**src/rtl/sel_base_ctrl_if.sv**
```systemverilog
// Result handshake between the ALU result source and the base-selection sequencer.
// The master drives res_valid/res_in, and the slave answers with res_ready.
interface sel_base_ctrl_if;
  logic       res_valid;
  logic [7:0] res_in;
  logic       res_ready;

  modport master (
    output res_valid,
    output res_in,
    input  res_ready
  );

  modport slave (
    input  res_valid,
    input  res_in,
    output res_ready
  );
endinterface

```
**src/rtl/sel_base_ctrl.sv**
```systemverilog
// Base-selection sequencer: serial 8-bit -> 3-digit BCD conversion with stable held outputs,
// plus the debounced base button (dec -> hex -> oct) and blanking of the display select.
module sel_base_ctrl #(
  parameter int unsigned DEBOUNCE_CYCLES = 500000
) (
  input  logic                 clk,
  input  logic                 rst_n,
  sel_base_ctrl_if.slave       res_bus,
  input  logic                 btn_base_n,
  input  logic                 blank,
  output logic [1:0]           base_sel,
  output logic [7:0]           r_out,
  output logic [3:0]           bcd_c,
  output logic [3:0]           bcd_d,
  output logic [3:0]           bcd_u,
  output logic                 busy,
  output logic                 done
);

  typedef enum logic [0:0] {
    S_IDLE = 1'b0,
    S_CONV = 1'b1
  } state_t;

  localparam int          CW      = $clog2(DEBOUNCE_CYCLES + 1);
  localparam logic [CW-1:0] DB_LAST = CW'(DEBOUNCE_CYCLES - 1);

  // ---------------------------------------------------------------- conversion
  state_t      r_state;
  state_t      w_state_nxt;
  logic        w_accept;
  logic        w_last;
  logic [19:0] r_shift;
  logic [19:0] w_adj;
  logic [19:0] w_shifted;
  logic [2:0]  r_cnt;
  logic [7:0]  r_res_cap;
  logic [7:0]  r_result;
  logic [3:0]  r_bcd_c;
  logic [3:0]  r_bcd_d;
  logic [3:0]  r_bcd_u;
  logic        r_done;

  function automatic logic [3:0] add3(input logic [3:0] n);
    return (n >= 4'd5) ? n + 4'd3 : n;
  endfunction

  // Gating with rst_n keeps ready low for the whole reset, not just after the first edge.
  assign res_bus.res_ready = rst_n & (r_state == S_IDLE);
  assign w_accept          = res_bus.res_valid & res_bus.res_ready;

  assign w_adj     = {add3(r_shift[19:16]), add3(r_shift[15:12]), add3(r_shift[11:8]), r_shift[7:0]};
  assign w_shifted = w_adj << 1;

  always_ff @(posedge clk or negedge rst_n) begin
    // NOTE: state registers use non-blocking assignment so every flop samples pre-edge values.
    if (!rst_n) begin
      r_state <= S_IDLE;
    end else begin
      r_state <= w_state_nxt;
    end
  end

  always_comb begin
    // NOTE: every combinational output gets a default first so no path leaves it unassigned (no latch).
    w_state_nxt = r_state;
    w_last      = 1'b0;
    case (r_state)
      S_IDLE: begin
        if (w_accept) w_state_nxt = S_CONV;
      end
      S_CONV: begin
        if (r_cnt == 3'd7) begin
          w_state_nxt = S_IDLE;
          w_last      = 1'b1;
        end
      end
      default: w_state_nxt = S_IDLE;
    endcase
  end

  always_ff @(posedge clk or negedge rst_n) begin
    if (!rst_n) begin
      r_shift   <= '0;
      r_cnt     <= '0;
      r_res_cap <= '0;
      r_result  <= '0;
      r_bcd_c   <= '0;
      r_bcd_d   <= '0;
      r_bcd_u   <= '0;
      r_done    <= 1'b0;
    end else begin
      r_done <= 1'b0;
      if (r_state == S_IDLE) begin
        if (w_accept) begin
          r_shift   <= {12'b0, res_bus.res_in};
          r_res_cap <= res_bus.res_in;
          r_cnt     <= '0;
        end
      end else begin
        r_shift <= w_shifted;
        r_cnt   <= r_cnt + 3'd1;
        // Visible outputs only move on the final iteration, so decoders never see partial digits.
        if (w_last) begin
          r_result <= r_res_cap;
          r_bcd_c  <= w_shifted[19:16];
          r_bcd_d  <= w_shifted[15:12];
          r_bcd_u  <= w_shifted[11:8];
          r_done   <= 1'b1;
        end
      end
    end
  end

  assign busy  = (r_state == S_CONV);
  assign done  = r_done;
  assign r_out = r_result;
  assign bcd_c = r_bcd_c;
  assign bcd_d = r_bcd_d;
  assign bcd_u = r_bcd_u;

  // ---------------------------------------------------------------- base button
  logic          r_sync1;
  logic          r_sync2;
  logic          r_btn_acc;
  logic [CW-1:0] r_db_cnt;
  logic          w_db_flip;
  logic          w_press;
  logic [1:0]    r_base;
  logic [1:0]    r_base_sel;

  assign w_db_flip = (r_sync2 != r_btn_acc) && (r_db_cnt == DB_LAST);
  // Only the 1 -> 0 transition of the accepted level counts as a press.
  assign w_press   = w_db_flip && r_btn_acc;

  always_ff @(posedge clk or negedge rst_n) begin
    if (!rst_n) begin
      r_sync1   <= 1'b1;
      r_sync2   <= 1'b1;
      r_btn_acc <= 1'b1;
      r_db_cnt  <= '0;
    end else begin
      r_sync1 <= btn_base_n;
      r_sync2 <= r_sync1;
      if (r_sync2 == r_btn_acc) begin
        r_db_cnt <= '0;
      end else if (w_db_flip) begin
        r_btn_acc <= r_sync2;
        r_db_cnt  <= '0;
      end else begin
        r_db_cnt <= r_db_cnt + 1'b1;
      end
    end
  end

  always_ff @(posedge clk or negedge rst_n) begin
    if (!rst_n) begin
      r_base     <= 2'b00;
      r_base_sel <= 2'b00;
    end else begin
      if (w_press) begin
        r_base <= (r_base == 2'b10) ? 2'b00 : r_base + 2'b01;
      end
      r_base_sel <= blank ? 2'b11 : r_base;
    end
  end

  assign base_sel = r_base_sel;

endmodule

```
**src/flat_wrapper.sv**
```systemverilog
// flat-port wrapper written by rule: the top's interface ports become plain ports
module sel_base_ctrl_flat 
#(
  parameter int unsigned DEBOUNCE_CYCLES = 500000
)
  (clk, rst_n, btn_base_n, blank, base_sel, r_out, bcd_c, bcd_d, bcd_u, busy, done, res_bus_res_valid, res_bus_res_in, res_bus_res_ready);
  sel_base_ctrl_if res_bus_i ();
  input  logic clk;
  input  logic rst_n;
  input  logic btn_base_n;
  input  logic blank;
  output logic [1:0] base_sel;
  output logic [7:0] r_out;
  output logic [3:0] bcd_c;
  output logic [3:0] bcd_d;
  output logic [3:0] bcd_u;
  output logic busy;
  output logic done;
  input wire logic [$bits(res_bus_i.res_valid)-1:0] res_bus_res_valid;
  input wire logic [$bits(res_bus_i.res_in)-1:0] res_bus_res_in;
  output wire logic [$bits(res_bus_i.res_ready)-1:0] res_bus_res_ready;
  assign res_bus_i.res_valid = res_bus_res_valid;
  assign res_bus_i.res_in = res_bus_res_in;
  assign res_bus_res_ready = res_bus_i.res_ready;
  sel_base_ctrl #(.DEBOUNCE_CYCLES(DEBOUNCE_CYCLES)) u_core (.clk(clk), .rst_n(rst_n), .res_bus(res_bus_i), .btn_base_n(btn_base_n), .blank(blank), .base_sel(base_sel), .r_out(r_out), .bcd_c(bcd_c), .bcd_d(bcd_d), .bcd_u(bcd_u), .busy(busy), .done(done));
endmodule
```
**config.mk**
```make
export PLATFORM = ihp-sg13g2
export DESIGN_NAME = sel_base_ctrl_flat
export DESIGN_NICKNAME = d
export VERILOG_FILES = /design/src/rtl/sel_base_ctrl_if.sv /design/src/rtl/sel_base_ctrl.sv /design/src/flat_wrapper.sv
export SDC_FILE = /design/constraint.sdc
export NUM_CORES = 1
export LEC_CHECK = 0
export ABC_AREA = 0
export BUFFER_PORTS_ARGS = -buffer_cell sg13g2_buf_2
export CORE_AREA = 18 18 165 168
export DETAILED_ROUTE_END_ITERATION = 7
export DIE_AREA = 0 0 183 186
export PLACE_DENSITY = 0.53
export SYNTH_ARGS = -nofsm -noshare
export SYNTH_HDL_FRONTEND = slang
export SYNTH_SLANG_ARGS = --single-unit
```
**constraint.sdc**
```tcl
create_clock -name clk -period 0.96 [get_ports clk]
set_input_delay 0.192 -clock clk [delete_from_list [all_inputs] [get_ports clk]]
set_output_delay 0.192 -clock clk [all_outputs]
set_load 0.005 [all_outputs]
```
==> impl_metrics.py, run 1 <==
metrics = {
    "sta": {
        "rsz0062_at_grt": "true",
        "drv_fanout": 1,
        "setup_tns_ns": -1.607,
        "setup_viol": 16,
        "slew_viol_final": 0,
        "period_share": 1.146,
        "max_freq_ghz": 0.9088,
        "timing_hold_violations_final": 0,
        "fin_ws_ns": -0.1404,
        "fin_crit_ns": 1.100,
        "whs_ns": 0.07398,
        "skew_ns": 0.01052,
        "worst_slew_pin_slew_ns": 0.2266,
        "slew_headroom": 0.9096,
    },
    "layout": {
        "postLayoutCellArea_um2": 8410,
        "final_cells": 473,
        "utilization": 0.3897,
        "drive_gt1_frac": 0.2135,
        "nNetsFinal": 473,
        "area_growth_pct": 31.75,
        "antenna_cells": 0,
    },
    "setup_path": {
        "path_class": "reg -> reg",
        "crit_arrival_ns": 1.27,
        "slowest_delay_ns": 0.23,
        "worstSetupStartpointType": "register",
        "end_kind": "register",
        "crit_fanout": 2,
        "critPathSlowestCell": "or4_1",
        "crit_required_ns": 1.13,
        "crit_chain": "nand4_1 -> or4_1 -> buf_1 -> nor4_2 -> mux2_1",
    },
    "place": {
        "port_buffers": 37,
        "place_area_um2": 7254,
        "dp_hpwl_mm": 8.028,
        "dp_cells": 426,
        "dp_slack_ns": -0.1043,
        "gp_congestion": 0.4809,
    },
    "grt": {
        "grt_pass1_wl_mm": 17.70,
        "grt_pass1_vias": 2869,
        "antenna_found_initial": 0,
        "track_usage": 0.04604,
        "gr-total-overflow": 0,
        "grt_max_degree": 17,
    },
    "status": {
        "status": "finished with violations",
        "violations": "max-fanout violations, negative setup slack",
    },
    "die": {
        "core_um2": 21580,
        "row_count": 39,
        "initial_core_util": 0.2958,
        "chipWidth_um": 183,
        "die-area_um2": 34040,
        "io_pins": 38,
        "fp.dieH_um": 186,
        "n_tap_cell": 0,
    },
    "detailed_routing": {
        "final_antenna_net_count": 0,
        "postRouteWirelength_mm": 11.04,
        "wire_per_inst_um": 23.33,
        "wl_metal2_mm": 6.223,
        "vias": 2664,
        "wl_metal3_mm": 4.717,
        "drtIter0Drc": 101,
        "wl_metal4_um": 85,
        "drt-pass1-iter-count": 4,
        "via_per_inst": 5.632,
        "route.detailed.drc": 0,
    },
    "clock_tree": {
        "cts_tree": "built",
        "clock_path_buffers": 2,
        "cts.clk_slew.worst_paths_ns": 0.03,
        "clock_latency_ns": 0.30,
        "cts_made_buffers": 17,
        "root_buffer": "buf_8",
        "htreeDepth": 4,
        "cts_sinks": 79,
    },
    "power_and_ir_drop": {
        "power.switching_mw": 2.470,
        "switching_share": 0.2063,
        "p_seq_frac": 0.517,
        "p_total_mw": 11.97,
        "p_int_mw": 9.503,
        "power_frac_clock": 0.316,
        "pwr_density_cell_nw_per_um2": 1424,
        "share_comb_of_total_power": 0.167,
        "irDropWorstVdd_mv": 17.70,
        "leakagePower_nw": 877.3,
    },
    "synthesis": {
        "ys_ff_latch": 79,
        "syn_nets": 339,
        "yosysUniqueCellTypes": 28,
        "synth-main-ff-cell": "dfrbpq_1",
        "syn_inst": 326,
        "synth-seq-area-share": 0.6063,
        "yosys_warnings": 1,
        "avgSynthCellArea_um2": 19.58,
        "netlist_area_um2": 6383,
    },
    "hold_path": {
        "holdCritPathClass": "in -> reg",
    },
    "run": {
        "maxCapViolations": 0,
    },
}
==> kinds of logic after synthesis <==
logic type | Yosys count | synth area share
xor gates and xnor gates | 20 | 0.04548
DFF | 79 | 0.6063
muxes | 25 | 0.07107
and+or+nand+nor | 118 | 0.1617
buffers and inverters | 27 | 0.02786
AOI/OAI and AO/OA | 57 | 0.08750
==> per-layer routing <==
metal,track usage,share of wire,vias up
Metal1,-,-,1472
Metal2,0.1149,0.56,1174
Metal3,0.07418,0.43,16
Metal4,0,0.0077,2
Metal5,0,0.00082,-
==> worst max-delay path, delay by kind of cell (launching register included) <==
| family | cells | cell delay [ns] |
|---|---|---|
| buffers and inverters | 1 | 0.09 |
| flip-flops | 1 | 0.18 |
| multiplexers | 1 | 0.19 |
| AND/OR/NAND/NOR | 3 | 0.52 |
==> worst paths after layout <==
check                           slack [ns]                             to                          from  cells past startpoint
max in group asynchronous             0.36  u_core.r_shift[4]$_DFFE_PN0P_                         rst_n                      3
worst min register to register        0.19       u_core.r_sync2$_DFF_PN1_      u_core.r_sync1$_DFF_PN1_                      0
worst max register to register       -0.14   u_core.r_base[1]$_DFFE_PN0P_  u_core.r_db_cnt[1]$_DFF_PN0_                      5
min in group asynchronous             0.25  u_core.r_db_cnt[12]$_DFF_PN0_                         rst_n                      2
worst max-delay path                 -0.14   u_core.r_base[1]$_DFFE_PN0P_  u_core.r_db_cnt[1]$_DFF_PN0_                      5
worst min-delay path                  0.07   u_core.base_sel[0]$_DFF_PN0_                         blank                      2
==> sequential cells by signal, summed over array words and instances (netlist names), 2 cells and up <==
name and count:
u_core.base_sel 2, u_core.bcd_c 4, u_core.bcd_d 4, u_core.bcd_u 4, u_core.r_base 2, u_core.r_cnt 3, u_core.r_db_cnt 19, u_core.r_out 8
u_core.r_res_cap 8, u_core.r_shift 20
==> timing repair <==
item / CTS / global route
hold buffers: 1 / 0
setup endpoints to repair: 17 / 37
resized for setup: 9 / 22
setup buffers: 2 / 12
hold endpoints to repair: 1 / 0
pin swaps: 3 / 12
==> cell usage after synthesis, types with 7 or more instances <==
| library cell | count | area [um2] |
|---|---|---|
| dfrbpq_1 | 79 | 3870 |
| nand2_1 | 40 | 290.3 |
| o21ai_1 | 33 | 299.4 |
| nor2_1 | 27 | 196.0 |
| mux2_1 | 25 | 453.6 |
| inv_1 | 16 | 87.09 |
| xnor2_1 | 15 | 217.7 |
| nor3_1 | 11 | 99.79 |
| nand3_1 | 10 | 90.72 |
| a22oi_1 | 9 | 97.64 |
| a21oi_1 | 8 | 72.58 |
| buf_1 | 8 | 58.06 |
| a21o_1 | 7 | 88.91 |
==> layout by cell type (no fill, tap or decap), types with 6 or more instances in the layout <==
cell,synthesis,layout
a21oi_1,8,8
buf_1,8,77
a22oi_1,9,9
dfrbpq_1,79,70
buf_2,2,49
nor2_1,27,24
a21o_1,7,7
nand2_1,40,39
nor3_1,11,9
nor4_2,3,6
buf_8,0,9
buf_16,0,16
dfrbpq_2,0,9
o21ai_1,33,33
nand3_1,10,10
xnor2_1,15,15
inv_1,16,17
mux2_1,25,25
==> area by class of cell <==
class | count | area, um2
Inverter | 16 | 87.09
Timing Repair Buffer | 126 | 1179
Clock buffer | 31 | 851.0
Sequential cell | 79 | 3886
Clock inverter | 1 | 5.443
Fill cell | 1347 | 13170
Multi-Input combinational cell | 220 | 2400
==> power groups by stage <==
stage	Combinational [mW]	Sequential, mW	Clock, mW
after floorplan	1.13	6.15	0
after global placement	1.91	6.22	0
after detailed placement	1.94	6.24	0
after CTS	1.96	6.21	3.85
after global routing	2.27	6.29	4.01
final	2.00	6.19	3.78
(Power assumes the default switching activity.)
==> inputs of run 2 (changes only) <==
--- a/config.mk
+++ b/config.mk
@@ -7,10 +7,12 @@
 export LEC_CHECK = 0
 export ABC_AREA = 0
 export BUFFER_PORTS_ARGS = -buffer_cell sg13g2_buf_2
-export CORE_AREA = 18 18 165 168
+export CORE_AREA = 18 18 130 133
 export DETAILED_ROUTE_END_ITERATION = 7
-export DIE_AREA = 0 0 183 186
-export PLACE_DENSITY = 0.53
+export DIE_AREA = 0 0 148 151
+export PLACE_DENSITY = 0.81
+export SKIP_LAST_GASP = 1
+export SLEW_MARGIN = 25
 export SYNTH_ARGS = -nofsm -noshare
 export SYNTH_HDL_FRONTEND = slang
 export SYNTH_SLANG_ARGS = --single-unit
==> run 2 against run 1 <==
  * The run still ends with max-fanout violations, negative setup slack unresolved
  * Via count increased by 3.7%
  * Worst setup slack got worse by 0.020 ns
  * Global-route usage increased by 2.5 points
  * First-iteration DRC count increased by 80%
  * Fmax decreased by 1.7%
  * Critical endpoint is now u_core.r_db_cnt[12]$_DFF_PN0_
  * Largest cell class unchanged
==> impl_metrics.py, run 2 (same netlist as run 1, synthesis figures left out) <==
metrics = {
    "sta": {
        "slew_viol_final": 0,
        "period_share": 1.167,
        "fin_crit_ns": 1.120,
        "drv_fanout": 1,
        "max_freq_ghz": 0.8930,
        "setup_viol": 14,
        "skew_ns": 0.005032,
        "fin_ws_ns": -0.1599,
        "timing_hold_violations_final": 0,
        "worst_slew_pin_slew_ns": 0.2204,
        "rsz0062_at_grt": "true",
        "slew_headroom": 0.9121,
    },
    "die": {
        "fp.dieH_um": 151,
        "initial_core_util": 0.5055,
        "chipWidth_um": 148,
        "core_um2": 12630,
        "row_count": 30,
        "io_pins": 38,
        "die-area_um2": 22350,
        "n_tap_cell": 0,
    },
    "power_and_ir_drop": {
        "p_seq_frac": 0.593,
        "power.switching_mw": 2.293,
        "power_frac_clock": 0.219,
        "irDropWorstVdd_mv": 24.39,
        "leakagePower_nw": 347.0,
        "switching_share": 0.2183,
        "p_int_mw": 8.209,
        "share_comb_of_total_power": 0.189,
        "pwr_density_cell_nw_per_um2": 1323,
    },
    "detailed_routing": {
        "wire_per_inst_um": 23.54,
        "wl_metal2_mm": 6.134,
        "drtIter0Drc": 182,
        "wl_metal3_mm": 4.387,
        "via_per_inst": 5.942,
        "route.detailed.drc": 0,
        "vias": 2763,
        "postRouteWirelength_mm": 10.95,
        "final_antenna_net_count": 0,
        "wl_metal4_um": 425,
        "drt-pass1-iter-count": 4,
    },
    "grt": {
        "grt_max_degree": 17,
        "grt_pass1_wl_mm": 17.79,
        "gr-total-overflow": 0,
        "grt_pass1_vias": 2828,
        "track_usage": 0.07061,
        "antenna_found_initial": 0,
    },
    "layout": {
        "drive_gt1_frac": 0.2344,
        "largest_reg_flops": 20,
        "antenna_cells": 0,
        "nNetsFinal": 465,
        "reg_top3": "u_core.r_shift x20, u_core.r_db_cnt x19",
        "postLayoutCellArea_um2": 7938,
        "utilization": 0.6286,
        "area_growth_pct": 24.36,
        "top_register": "u_core.r_shift",
        "mostFrequentLayoutCells": "dfrbpq_1 (69), buf_1 (66), buf_2 (57)",
        "layout.cells.most_common": "dfrbpq_1",
    },
    "hold_path": {
        "holdCritPathClass": "in -> reg",
        "whs_endpoint": "u_core.base_sel[1]$_DFF_PN0_",
        "min_delay_path_depth": 2,
        "min_from": "blank",
    },
    "status": {
        "violations": "max-fanout violations, negative setup slack",
        "status": "finished with violations",
    },
    "setup_path": {
        "critPathLaunch": "u_core.r_db_cnt[9]$_DFF_PN0_",
        "path_class": "reg -> reg",
        "crit_arrival_ns": 1.33,
        "worstSetupStartpointType": "register",
        "end_kind": "register",
        "regToRegStartpoint": "u_core.r_db_cnt[9]$_DFF_PN0_",
        "ff2ff_path_depth": 7,
        "r2r_setup_slack_ns": -0.16,
        "timing.rr.end": "u_core.r_db_cnt[12]$_DFF_PN0_",
        "crit_required_ns": 1.17,
        "crit_fanout": 3,
    },
    "place": {
        "dp_hpwl_mm": 7.957,
        "place_area_um2": 7210,
        "port_buffers": 37,
        "gp_congestion": 0.5066,
    },
    "clock_tree": {
        "htreeDepth": 4,
        "cts.clk_slew.worst_paths_ns": 0.03,
        "cts_made_buffers": 17,
        "root_buffer": "buf_4",
        "clock_path_buffers": 2,
        "cts_sinks": 79,
        "clock_latency_ns": 0.33,
        "cts_tree": "built",
    },
    "run": {
        "maxCapViolations": 0,
    },
}
run 2: cell count changes in the layout (fill, tap and decap cells not counted), sizes merged:
cell	delta
buf	-8
run 2: repair_timing:
action / 4_1_cts / 5_1_grt
setup buffers: 6 / 8
pin swaps: 7 / 12
resized for setup: 17 / 16
hold buffers: 1 / 0
setup endpoints to repair: 17 / 36
hold endpoints to repair: 1 / 0
run 2: metal layers:
| layer | vias up | global-route usage | part of all wire |
|---|---|---|---|
| Metal1 | 1453 | - | - |
| Metal2 | 1237 | 0.1919 | 0.56 |
| Metal3 | 73 | 0.1018 | 0.40 |
| Metal4 | 0 | 0.001066 | 0.039 |
| Metal5 | - | 0 | 0 |
run 2: power by group through the flow:
stage / combinational, mW / clock (mW) / sequential (mW)
3_3_place_gp: 1.82 / 0 / 6.23
4_1_cts: 1.96 / 2.34 / 6.22
2_1_floorplan: 1.13 / 0 / 6.15
6_report: 1.98 / 2.30 / 6.22
3_5_place_dp: 1.91 / 0 / 6.27
5_1_grt: 2.20 / 2.49 / 6.31
run 2: area by class of cell:
class	instances	area (um2)
flip-flops and latches	79	3888
clock inverters	1	5.443
multi-input cells	220	2410
fillers	603	4690
repair buffers	118	1054
inverters	16	87.09
clock buffers	31	493.5
run 2: how the worst max path moves through the flow:
stage | to | slack [ns] | depth (start not counted)
2_1_floorplan | u_core.r_base[1]$_DFFE_PN0P_ | -0.05 | 4
3_3_place_gp | u_core.r_db_cnt[14]$_DFF_PN0_ | -0.07 | 6
3_5_place_dp | u_core.r_db_cnt[18]$_DFF_PN0_ | -0.12 | 5
4_1_cts | u_core.r_db_cnt[14]$_DFF_PN0_ | -0.11 | 6
5_1_grt | u_core.r_db_cnt[18]$_DFF_PN0_ | -0.21 | 6
6_report | u_core.r_db_cnt[12]$_DFF_PN0_ | -0.16 | 7
run 2: metrics by stage:
step	hold WS [ns]	TNS [ns]	total power, mW	setup WS [ns]	cells
after floorplan	0.1836	-0.1996	7.281	-0.05301	326
after CTS	0.02130	-1.051	10.52	-0.1127	459
after global placement	0.1854	-0.5495	8.050	-0.07206	420
after global routing	0.006747	-2.603	11.00	-0.2133	465
final	0.03490	-1.474	10.50	-0.1599	465
after detailed placement	0.1871	-1.099	8.181	-0.1180	420
run 2: critical path, cell delays in order, from the launching register on:
cell and delay (ns):
dfrbpq_2 0.18, buf_2 0.07, nand4_1 0.18, buf_2 0.14
buf_2 0.08, nor4_2 0.16, xnor2_1 0.12, nor2_1 0.06
==> inputs of run 3 (changes only) <==
--- a/config.mk
+++ b/config.mk
@@ -7,9 +7,9 @@
 export LEC_CHECK = 0
 export ABC_AREA = 0
 export BUFFER_PORTS_ARGS = -buffer_cell sg13g2_buf_2
-export CORE_AREA = 18 18 130 133
+export CORE_AREA = 30 30 142 145
 export DETAILED_ROUTE_END_ITERATION = 7
-export DIE_AREA = 0 0 148 151
+export DIE_AREA = 0 0 172 175
 export PLACE_DENSITY = 0.81
 export SKIP_LAST_GASP = 1
 export SLEW_MARGIN = 25
==> run 3 against run 2 <==
  * The flow still finishes with violations (max-fanout violations, negative setup slack)
  * Clock-buffer cell count stayed put
  * Hold slack better by 0.0024 ns
  * Clock power about the same
  * Die area up 35%
  * Via count decreased by 0.87%
  * Critical path type unchanged
==> impl_metrics.py, run 3 (same netlist as run 1, synthesis figures left out) <==
metrics = {
    "layout": {
        "top_register": "u_core.r_shift",
        "reg_top3": "u_core.r_shift x20, u_core.r_db_cnt x19",
        "largest_reg_flops": 20,
        "nNetsFinal": 465,
        "layout.cells.most_common": "dfrbpq_1",
        "area_growth_pct": 24.50,
        "antenna_cells": 0,
        "mostFrequentLayoutCells": "dfrbpq_1 (71), buf_1 (68), buf_2 (53)",
        "utilization": 0.6293,
        "drive_gt1_frac": 0.2151,
        "final_cells": 465,
    },
    "power_and_ir_drop": {
        "power_frac_clock": 0.220,
        "share_comb_of_total_power": 0.189,
        "switching_share": 0.2171,
        "leakagePower_nw": 345.3,
        "p_seq_frac": 0.591,
        "p_int_mw": 8.209,
        "pwr_density_cell_nw_per_um2": 1319,
        "power.switching_mw": 2.276,
        "irDropWorstVdd_mv": 12.41,
    },
    "detailed_routing": {
        "via_per_inst": 5.890,
        "drtIter0Drc": 118,
        "final_antenna_net_count": 0,
        "postRouteWirelength_mm": 11.40,
        "wl_metal4_um": 236,
        "route.detailed.drc": 0,
        "wl_metal2_mm": 6.685,
        "wire_per_inst_um": 24.52,
        "wl_metal3_mm": 4.478,
        "vias": 2739,
        "drt-pass1-iter-count": 4,
        "maxUsedRoutingLayer": "Metal4",
    },
    "clock_tree": {
        "root_buffer": "buf_4",
        "cts_tree": "built",
        "clock_path_buffers": 2,
        "clock_latency_ns": 0.34,
        "cts_sinks": 79,
        "cts_made_buffers": 17,
        "cts.clk_slew.worst_paths_ns": 0.04,
        "htreeDepth": 4,
    },
    "sta": {
        "drv_fanout": 1,
        "max_freq_ghz": 0.8962,
        "fin_crit_ns": 1.116,
        "setup_viol": 15,
        "fin_ws_ns": -0.1558,
        "worst_slew_pin_slew_ns": 0.2222,
        "rsz0062_at_grt": "true",
        "period_share": 1.162,
        "slew_headroom": 0.9114,
        "setup_tns_ns": -1.508,
        "slew_viol_final": 0,
        "timing_hold_violations_final": 0,
        "skew_ns": 0.003445,
    },
    "place": {
        "dp_hpwl_mm": 8.349,
        "port_buffers": 37,
        "dp_slack_ns": -0.1418,
        "gp_congestion": 0.5054,
        "dp_cells": 423,
    },
    "die": {
        "fp.dieH_um": 175,
        "core_um2": 12630,
        "row_count": 30,
        "n_tap_cell": 0,
        "initial_core_util": 0.5055,
        "chipWidth_um": 172,
        "die-area_um2": 30100,
        "io_pins": 38,
    },
    "setup_path": {
        "worstSetupStartpointType": "register",
        "crit_arrival_ns": 1.33,
        "crit_chain": "buf_2 -> nand4_1 -> buf_1 -> or4_1 -> or3_1 -> a21oi_1",
        "path_buf_inv": 2,
        "path_class": "reg -> reg",
        "critPathSlowestCell": "or4_1",
        "crit_required_ns": 1.18,
        "end_kind": "register",
        "slowest_delay_ns": 0.24,
        "r2r_setup_slack_ns": -0.16,
        "critical_path.top_delay_family": "simple AND/OR/NAND/NOR gates",
        "crit_fanout": 5,
    },
    "grt": {
        "antenna_found_initial": 0,
        "gr-total-overflow": 0,
        "grt_pass1_vias": 2744,
        "grt_pass1_wl_mm": 17.60,
        "track_usage": 0.05162,
        "grt_max_degree": 17,
    },
    "hold_path": {
        "holdCritPathClass": "in -> reg",
    },
    "status": {
        "status": "finished with violations",
        "violations": "max-fanout violations, negative setup slack",
    },
    "run": {
        "maxCapViolations": 0,
    },
}
run 3: changes by cell type in the layout (fill, tap and decap cells not counted), moves of 2 or more:
cell | before | now
buf_2 | 57 | 53
nor2_1 | 21 | 24
nor2_2 | 6 | 3
buf_1 | 66 | 68
buf_8 | 19 | 21
dfrbpq_1 | 69 | 71
dfrbpq_2 | 10 | 8
run 3: layout make-up:
class,instances,area [um2]
multi-input cells,220,2397
clock buffers,31,493.5
fillers,619,4681
flip-flops and latches,79,3885
repair buffers,118,1080
clock inverters,1,5.443
inverters,16,87.09
run 3: routing by layer:
metal / global-route usage / vias to the layer above
Metal5: 0 / -
Metal4: 0 / 0
Metal3: 0.07677 / 57
Metal2: 0.1353 / 1226
Metal1: - / 1456
run 3: worst paths after layout:
check / from / cells after the start / to
max: u_core.r_db_cnt[10]$_DFF_PN0_ / 6 / u_core.r_db_cnt[17]$_DFF_PN0_
min reg2reg: u_core.r_sync1$_DFF_PN1_ / 0 / u_core.r_sync2$_DFF_PN1_
min: blank / 2 / u_core.base_sel[0]$_DFF_PN0_
min in group asynchronous: rst_n / 2 / u_core.r_shift[18]$_DFFE_PN0P_
max reg2reg: u_core.r_db_cnt[10]$_DFF_PN0_ / 6 / u_core.r_db_cnt[17]$_DFF_PN0_
max in group asynchronous: rst_n / 3 / u_core.r_out[2]$_DFFE_PN0P_
run 3: what timing repair did:
action / CTS / global route
endpoints found under the hold margin: 1 / 0
pin swaps: 7 / 9
resized for setup: 14 / 10
setup endpoints to repair: 17 / 26
setup buffers: 3 / 7
hold buffers: 1 / 0
run 3: power by group through the flow:
stage,Combinational (mW),Clock (mW),Sequential (mW)
2_1_floorplan,1.13,0,6.15
4_1_cts,1.95,2.35,6.21
3_3_place_gp,1.86,0,6.20
5_1_grt,2.21,2.48,6.28
3_5_place_dp,1.93,0,6.25
6_report,1.98,2.31,6.20
run 3: worst reg2reg max path: stages (launching register included):
cell and delay (ns):
dfrbpq_2 0.20, buf_2 0.08, nand4_1 0.15, buf_1 0.10
or4_1 0.24, or3_1 0.16, a21oi_1 0.07
run 3: per-stage QoR:
stage               hold slack (ns)  instance area (um2)  power, mW
floorplan                    0.1836                 6392      7.281
global placement             0.1862                 7230      8.065
detailed placement           0.1848                 7230      8.176
CTS                         0.02348                 7842      10.51
global route                0.02120                 7947      10.98
finish                      0.03730                 7947      10.49
